File: config.mk
export PLATFORM = ihp-sg13g2
export DESIGN_NAME = fir_mac_scheduler
export DESIGN_NICKNAME = d
export VERILOG_FILES = /design/src/rtl/fir_pkg.sv /design/src/rtl/fir_mac_unit.sv /design/src/rtl/fir_mac_scheduler.sv
export SDC_FILE = /design/constraint.sdc
export NUM_CORES = 2
export LEC_CHECK = 0
export ABC_CLOCK_PERIOD_IN_PS = 4300
export BUFFER_PORTS_ARGS = -buffer_cell sg13g2_buf_2
export CAP_MARGIN = 20
export CORE_ASPECT_RATIO = 1.75
export CORE_MARGIN = 22
export CORE_UTILIZATION = 35
export CTS_CLUSTER_DIAMETER = 100
export DETAILED_ROUTE_END_ITERATION = 8
export PLACE_DENSITY = 0.64
export SYNTH_ARGS = -nofsm -noshare
export SYNTH_HDL_FRONTEND = slang
export SYNTH_SLANG_ARGS = --single-unit
File: constraint.sdc
create_clock -name clk -period 4.3 [get_ports clk]
set_clock_uncertainty 0.1 [all_clocks]
set_input_delay 0.86 -clock clk [delete_from_list [all_inputs] [get_ports clk]]
set_output_delay 0.86 -clock clk [all_outputs]
set_load 0.05 [all_outputs]
File: src/rtl/fir_pkg.sv
// Shared constants, FSM encoding and default low-pass coefficients for the
// time-multiplexed FIR engine.
package fir_pkg;
  localparam int NUM_TAPS = 41;
  localparam int DATA_W   = 16;
  localparam int COEF_W   = 12;
  localparam int ACC_W    = 41;
  localparam int KW       = $clog2(NUM_TAPS);
  localparam int PROD_W   = DATA_W + COEF_W;

  typedef enum logic [1:0] {S_CLEAR, S_IDLE, S_RUN, S_HOLD} state_t;

  // Symmetric table: only the first half plus centre is stored, the rest mirrors.
  function automatic logic signed [COEF_W-1:0] def_coef(input logic [KW-1:0] k);
    logic [KW-1:0] m;
    m = (k > KW'(NUM_TAPS / 2)) ? KW'(NUM_TAPS - 1) - k : k;
    case (int'(m))
      0:  return 12'sd19;
      1:  return 12'sd15;
      2:  return 12'sd9;
      3:  return -12'sd3;
      4:  return -12'sd24;
      5:  return -12'sd57;
      6:  return -12'sd99;
      7:  return -12'sd143;
      8:  return -12'sd177;
      9:  return -12'sd185;
      10: return -12'sd151;
      11: return -12'sd60;
      12: return 12'sd99;
      13: return 12'sd325;
      14: return 12'sd610;
      15: return 12'sd933;
      16: return 12'sd1266;
      17: return 12'sd1575;
      18: return 12'sd1826;
      19: return 12'sd1990;
      20: return 12'sd2047;
      default: return '0;
    endcase
  endfunction
endpackage

File: src/rtl/fir_mac_unit.sv
// Registered signed multiply-accumulate; o_sum is the value the accumulator
// takes on the next enabled edge, so the final tap can be captured directly.
module fir_mac_unit
  import fir_pkg::*;
(
  input  logic                     clk,
  input  logic                     rst_n,
  input  logic                     i_clr,
  input  logic                     i_en,
  input  logic signed [DATA_W-1:0] i_x,
  input  logic signed [COEF_W-1:0] i_c,
  output logic signed [ACC_W-1:0]  o_sum
);
  logic signed [PROD_W-1:0] w_prod;
  logic signed [ACC_W-1:0]  r_acc;

  assign w_prod = i_x * i_c;
  assign o_sum  = r_acc + ACC_W'(w_prod);

  always_ff @(posedge clk or negedge rst_n) begin
    if (!rst_n)     r_acc <= '0;
    else if (i_clr) r_acc <= '0;
    else if (i_en)  r_acc <= o_sum;
  end
endmodule

File: src/rtl/fir_mac_scheduler.sv
// 41-tap FIR sequenced over one shared MAC: CLEAR -> IDLE -> RUN -> HOLD -> IDLE.
// Build option FIR_COEF_WR_EN adds a writable shadow coefficient bank with swap.
module fir_mac_scheduler
  import fir_pkg::*;
(
  input  logic                     clk,
  input  logic                     rst_n,
  input  logic                     in_valid,
  output logic                     in_ready,
  input  logic signed [DATA_W-1:0] in_data,
  output logic                     out_valid,
  input  logic                     out_ready,
  output logic signed [ACC_W-1:0]  out_data,
  output logic                     busy
`ifdef FIR_COEF_WR_EN
  ,
  input  logic                     coef_we,
  input  logic [6:0]               coef_addr,
  input  logic signed [COEF_W-1:0] coef_wdata,
  input  logic                     coef_swap
`endif
);
  localparam logic [KW-1:0] K_LAST = KW'(NUM_TAPS - 1);

  state_t                   r_state, w_state_nxt;
  logic [KW-1:0]            r_k, r_wr_ptr, r_rd_idx;
  logic                     r_out_valid;
  logic signed [ACC_W-1:0]  r_out_data;
  logic                     w_last, w_mac_clr, w_mac_en, w_buf_we;
  logic [KW-1:0]            w_buf_idx;
  logic signed [DATA_W-1:0] w_buf_wd, w_x;
  logic signed [COEF_W-1:0] w_coef;
  logic signed [ACC_W-1:0]  w_sum;
  logic signed [DATA_W-1:0] r_buf [NUM_TAPS];

  assign w_last    = (r_k == K_LAST);
  assign w_x       = r_buf[r_rd_idx];
  assign in_ready  = (r_state == S_IDLE);
  assign busy      = (r_state != S_IDLE);
  assign out_valid = r_out_valid;
  assign out_data  = r_out_data;

  always_comb begin
    w_state_nxt = r_state;
    w_mac_clr   = 1'b0;
    w_mac_en    = 1'b0;
    w_buf_we    = 1'b0;
    w_buf_idx   = r_k;
    w_buf_wd    = '0;
    case (r_state)
      S_CLEAR: begin
        w_buf_we = 1'b1;
        if (w_last) w_state_nxt = S_IDLE;
      end
      S_IDLE: if (in_valid) begin
        w_state_nxt = S_RUN;
        w_mac_clr   = 1'b1;
        w_buf_we    = 1'b1;
        w_buf_idx   = r_wr_ptr;
        w_buf_wd    = in_data;
      end
      S_RUN: begin
        w_mac_en = 1'b1;
        if (w_last) w_state_nxt = S_HOLD;
      end
      S_HOLD: if (out_ready) w_state_nxt = S_IDLE;
      default: w_state_nxt = S_CLEAR;
    endcase
  end

  always_ff @(posedge clk or negedge rst_n) begin
    if (!rst_n) begin
      r_state     <= S_CLEAR;
      r_k         <= '0;
      r_wr_ptr    <= '0;
      r_rd_idx    <= '0;
      r_out_valid <= 1'b0;
      r_out_data  <= '0;
    end else begin
      r_state <= w_state_nxt;
      case (r_state)
        S_CLEAR: r_k <= w_last ? '0 : r_k + KW'(1);
        S_IDLE: if (in_valid) begin
          r_k      <= '0;
          r_rd_idx <= r_wr_ptr;
        end
        S_RUN: begin
          // Walk from the newest sample backwards through the circular buffer.
          r_k      <= r_k + KW'(1);
          r_rd_idx <= (r_rd_idx == '0) ? K_LAST : r_rd_idx - KW'(1);
          if (w_last) begin
            r_out_data  <= w_sum;
            r_out_valid <= 1'b1;
            r_wr_ptr    <= (r_wr_ptr == K_LAST) ? '0 : r_wr_ptr + KW'(1);
          end
        end
        S_HOLD: if (out_ready) r_out_valid <= 1'b0;
        default: ;
      endcase
    end
  end

  always_ff @(posedge clk) begin
    if (w_buf_we) r_buf[w_buf_idx] <= w_buf_wd;
  end

`ifdef FIR_COEF_WR_EN
  logic signed [COEF_W-1:0] r_bank [2][NUM_TAPS];
  logic                     r_active, r_swap_pend, w_swap_go;

  // Swap only between samples so a result never mixes two banks.
  assign w_swap_go = (r_state == S_IDLE) && r_swap_pend;
  assign w_coef    = r_bank[r_active][r_k];

  always_ff @(posedge clk or negedge rst_n) begin
    if (!rst_n) begin
      r_active    <= 1'b0;
      r_swap_pend <= 1'b0;
      for (int b = 0; b < 2; b++)
        for (int t = 0; t < NUM_TAPS; t++)
          r_bank[b][t] <= def_coef(KW'(t));
    end else begin
      if (coef_we && (coef_addr < 7'(NUM_TAPS)))
        r_bank[~r_active][coef_addr[KW-1:0]] <= coef_wdata;
      if (w_swap_go) r_active <= ~r_active;
      r_swap_pend <= coef_swap | (r_swap_pend & ~w_swap_go);
    end
  end
`else
  assign w_coef = def_coef(r_k);
`endif

  fir_mac_unit u_mac (
    .clk   (clk),
    .rst_n (rst_n),
    .i_clr (w_mac_clr),
    .i_en  (w_mac_en),
    .i_x   (w_x),
    .i_c   (w_coef),
    .o_sum (w_sum)
  );
endmodule

==> impl_metrics.json <==
{
  "status": "complete, but fails checks",
  "violations": "fanout limit, setup timing",
  "gp_congestion": 0.578,
  "multi_input_area_um2": 51400,
  "cp_slowest_cell": "o21ai_1",
  "fin_ws_ns": -1.13,
  "firstDrtPassIters": 5,
  "cts_buffers": 114,
  "clock_path_buffers": 3,
  "drv_slew": 0,
  "htree_levels": 4,
  "startpoint_type": "flip-flop",
  "cpMostUsedCell": "o21ai_1",
  "hold_viol_final": 0,
  "drtAntennaViolNets": 0,
  "grt.total_usage_pct": 10.4,
  "wl_per_cell_um": 29.4,
  "worst_pin_slew_ns": 0.725,
  "period_needed_ns": 5.43,
  "synth_cell_types": 49,
  "cts_tree": "done",
  "placed_area_um2": 117000,
  "avgSynthCellArea_um2": 15.3,
  "grt_antenna_before_repair": 0,
  "slew_headroom_pct": 71.1,
  "grt_max_degree": 17,
  "syn2layout_area_growth_pct": 28.2,
  "path_max_fanout": 7,
  "pin_count": 64,
  "drv_fanout": 1,
  "layout.cells.most_common_list": "buf_1, nand2_1, o21ai_1, dfrbpq_1, tiehi",
  "numClockSinks": 759,
  "rsz0062_at_grt": "true",
  "coreArea_um2": 277000,
  "period_share_pct": 126,
  "clock.fmax_mhz": 184,
  "die_h_um": 742,
  "seq_area_frac_synth_pct": 38.2,
  "worstPathArrival_ns": 5.59,
  "initial_utilization_pct": 35.2,
  "first_iter_violations": 4630,
  "clk_pin_slew_worst_paths_ns": 0.03,
  "grt_pass1_wl_um": 393000,
  "yosysWarnings": 1,
  "cts_root_buf": "buf_16",
  "required_ns": 4.45,
  "crit_type": "reg -> reg",
  "end_kind": "flip-flop",
  "clock_latency_ns": 0.38,
  "final_common_cell": "buf_1",
  "grt_pass1_vias": 51579,
  "tap_cells": 0,
  "pre_cts_ws_ns": -1.45,
  "vias": 56776,
  "synth_seq_cells": 759,
  "critical-path-max-stage-delay_ns": 0.31,
  "post-route-cell-area_um2": 125000,
  "drive_gt1_share_pct": 9.75,
  "rows": 184,
  "avgViaCountPerCell": 6.14,
  "netlist_area_um2": 97400,
  "min_path_type": "reg -> reg",
  "drcViolationCount": 0,
  "setup_violations": 56,
  "nFillCells": 16926,
  "dp_hpwl_um": 226000,
  "nNetsFinal": 9251,
  "regArea_um2": 37200,
  "cap_violations": 0,
  "grt_overflow": 0,
  "die_area_um2": 329000,
  "ys.flop_type": "dfrbpq_1",
  "routed_wl_um": 272000,
  "port_buffers": 63,
  "die_w_um": 443,
  "synthCells": 6385
}
[logic make-up (layout without fill, tap and decap cells)]
| group | count (synthesis) | count (layout) | share of synthesized area [%] |
|---|---|---|---|
| compound gates | 1611 | 1611 | 16.3 |
| xor+xnor | 464 | 464 | 6.91 |
| buf+inv | 900 | 3110 | 9.53 |
| flops | 759 | 759 | 38.2 |
| mux | 426 | 426 | 9.83 |
| other cells | 1 | 657 | 0.00745 |
| simple gates | 2224 | 2224 | 19.3 |
[through the flow]
step | instances | TNS, ns | util (%) | hold WS, ns
detailed placement | 8936 | -63.42 | 42.1 | 0.175
floorplan | 7040 | -0.814 | - | 0.160
global route | 9250 | -68.40 | 45.1 | 0.196
CTS | 9202 | -44.75 | 44.8 | 0.183
global placement | 8936 | -60.29 | 42.1 | 0.171
finish | 9251 | -48.54 | 45.1 | 0.177
[worst max-delay path: cells and delay by family (launching register included)]
| kind | cells | cell delay [ns] |
|---|---|---|
| AO/OA/AOI/OAI | 14 | 2.09 |
| XOR/XNOR | 5 | 0.75 |
| buffers and inverters | 14 | 1.52 |
| flip-flops | 1 | 0.20 |
| AND/OR/NAND/NOR | 6 | 0.62 |
[area by class of cell]
type	count	area share [%]
flip-flops and latches	759	29.8
clock inverters	4	0.0247
tie cells	656	3.81
repair buffers	2891	20.1
clock buffers	131	4.74
diodes	1	0.00436
inverters	84	0.381
multi-input cells	4725	41.2
[repair_timing]
item | 4_1_cts | 5_1_grt
setup endpoints to repair | 62 | 64
setup buffers | 136 | 65
pin swaps | 147 | 161
endpoints found under the hold margin | 0 | 0
resized for setup | 106 | 86
hold buffers | 0 | 0
[sequential cells by signal, summed over array words and instances (netlist names)]
register,count
u_mac.r_acc,41
r_buf,656
r_rd_idx,6
out_valid,1
out_data,41
r_state,2
r_wr_ptr,6
r_k,6
[Yosys cell counts (110+ instances only)]
cell / n / area share, %
mux2_1: 329 / 6.1
a21oi_1: 300 / 2.8
nor2_1: 325 / 2.4
nand3_1: 159 / 1.5
xor2_1: 110 / 1.6
a21o_1: 113 / 1.5
buf_2: 113 / 1.1
buf_1: 529 / 3.9
dfrbpq_1: 759 / 38
xnor2_1: 354 / 5.3
and2_1: 114 / 1.1
nand2_1: 1011 / 7.5
o21ai_1: 986 / 9.2
[path summary, 6_finish.rpt]
| kind | endpoint | cells after the start | slack [ns] | startpoint |
|---|---|---|---|---|
| min in group asynchronous | u_mac.r_acc[40] | 1 | 0.65 | rst_n |
| setup reg to reg | out_data[40] | 39 | -1.13 | r_rd_idx[2] |
| max in group asynchronous | r_rd_idx[1] | 5 | 2.51 | rst_n |
| hold / removal | out_data[24] | 2 | 0.18 | out_data[24] |
| setup / recovery | out_data[40] | 39 | -1.13 | r_rd_idx[2] |
| hold reg to reg | out_data[24] | 2 | 0.18 | out_data[24] |
[metal layers]
metal	track usage (%)	vias to the layer above	part of all wire, %	wire [um]
Metal1	-	27647	-	-
Metal2	29.2	25898	55	148000
Metal3	11.2	3112	30	82000
Metal4	3.39	119	15	41400
Metal5	0	-	0.092	251
Power is left out: the tool's default activity adds up to more than one toggle a clock period on the data nets, which glitch-free logic cannot reach.
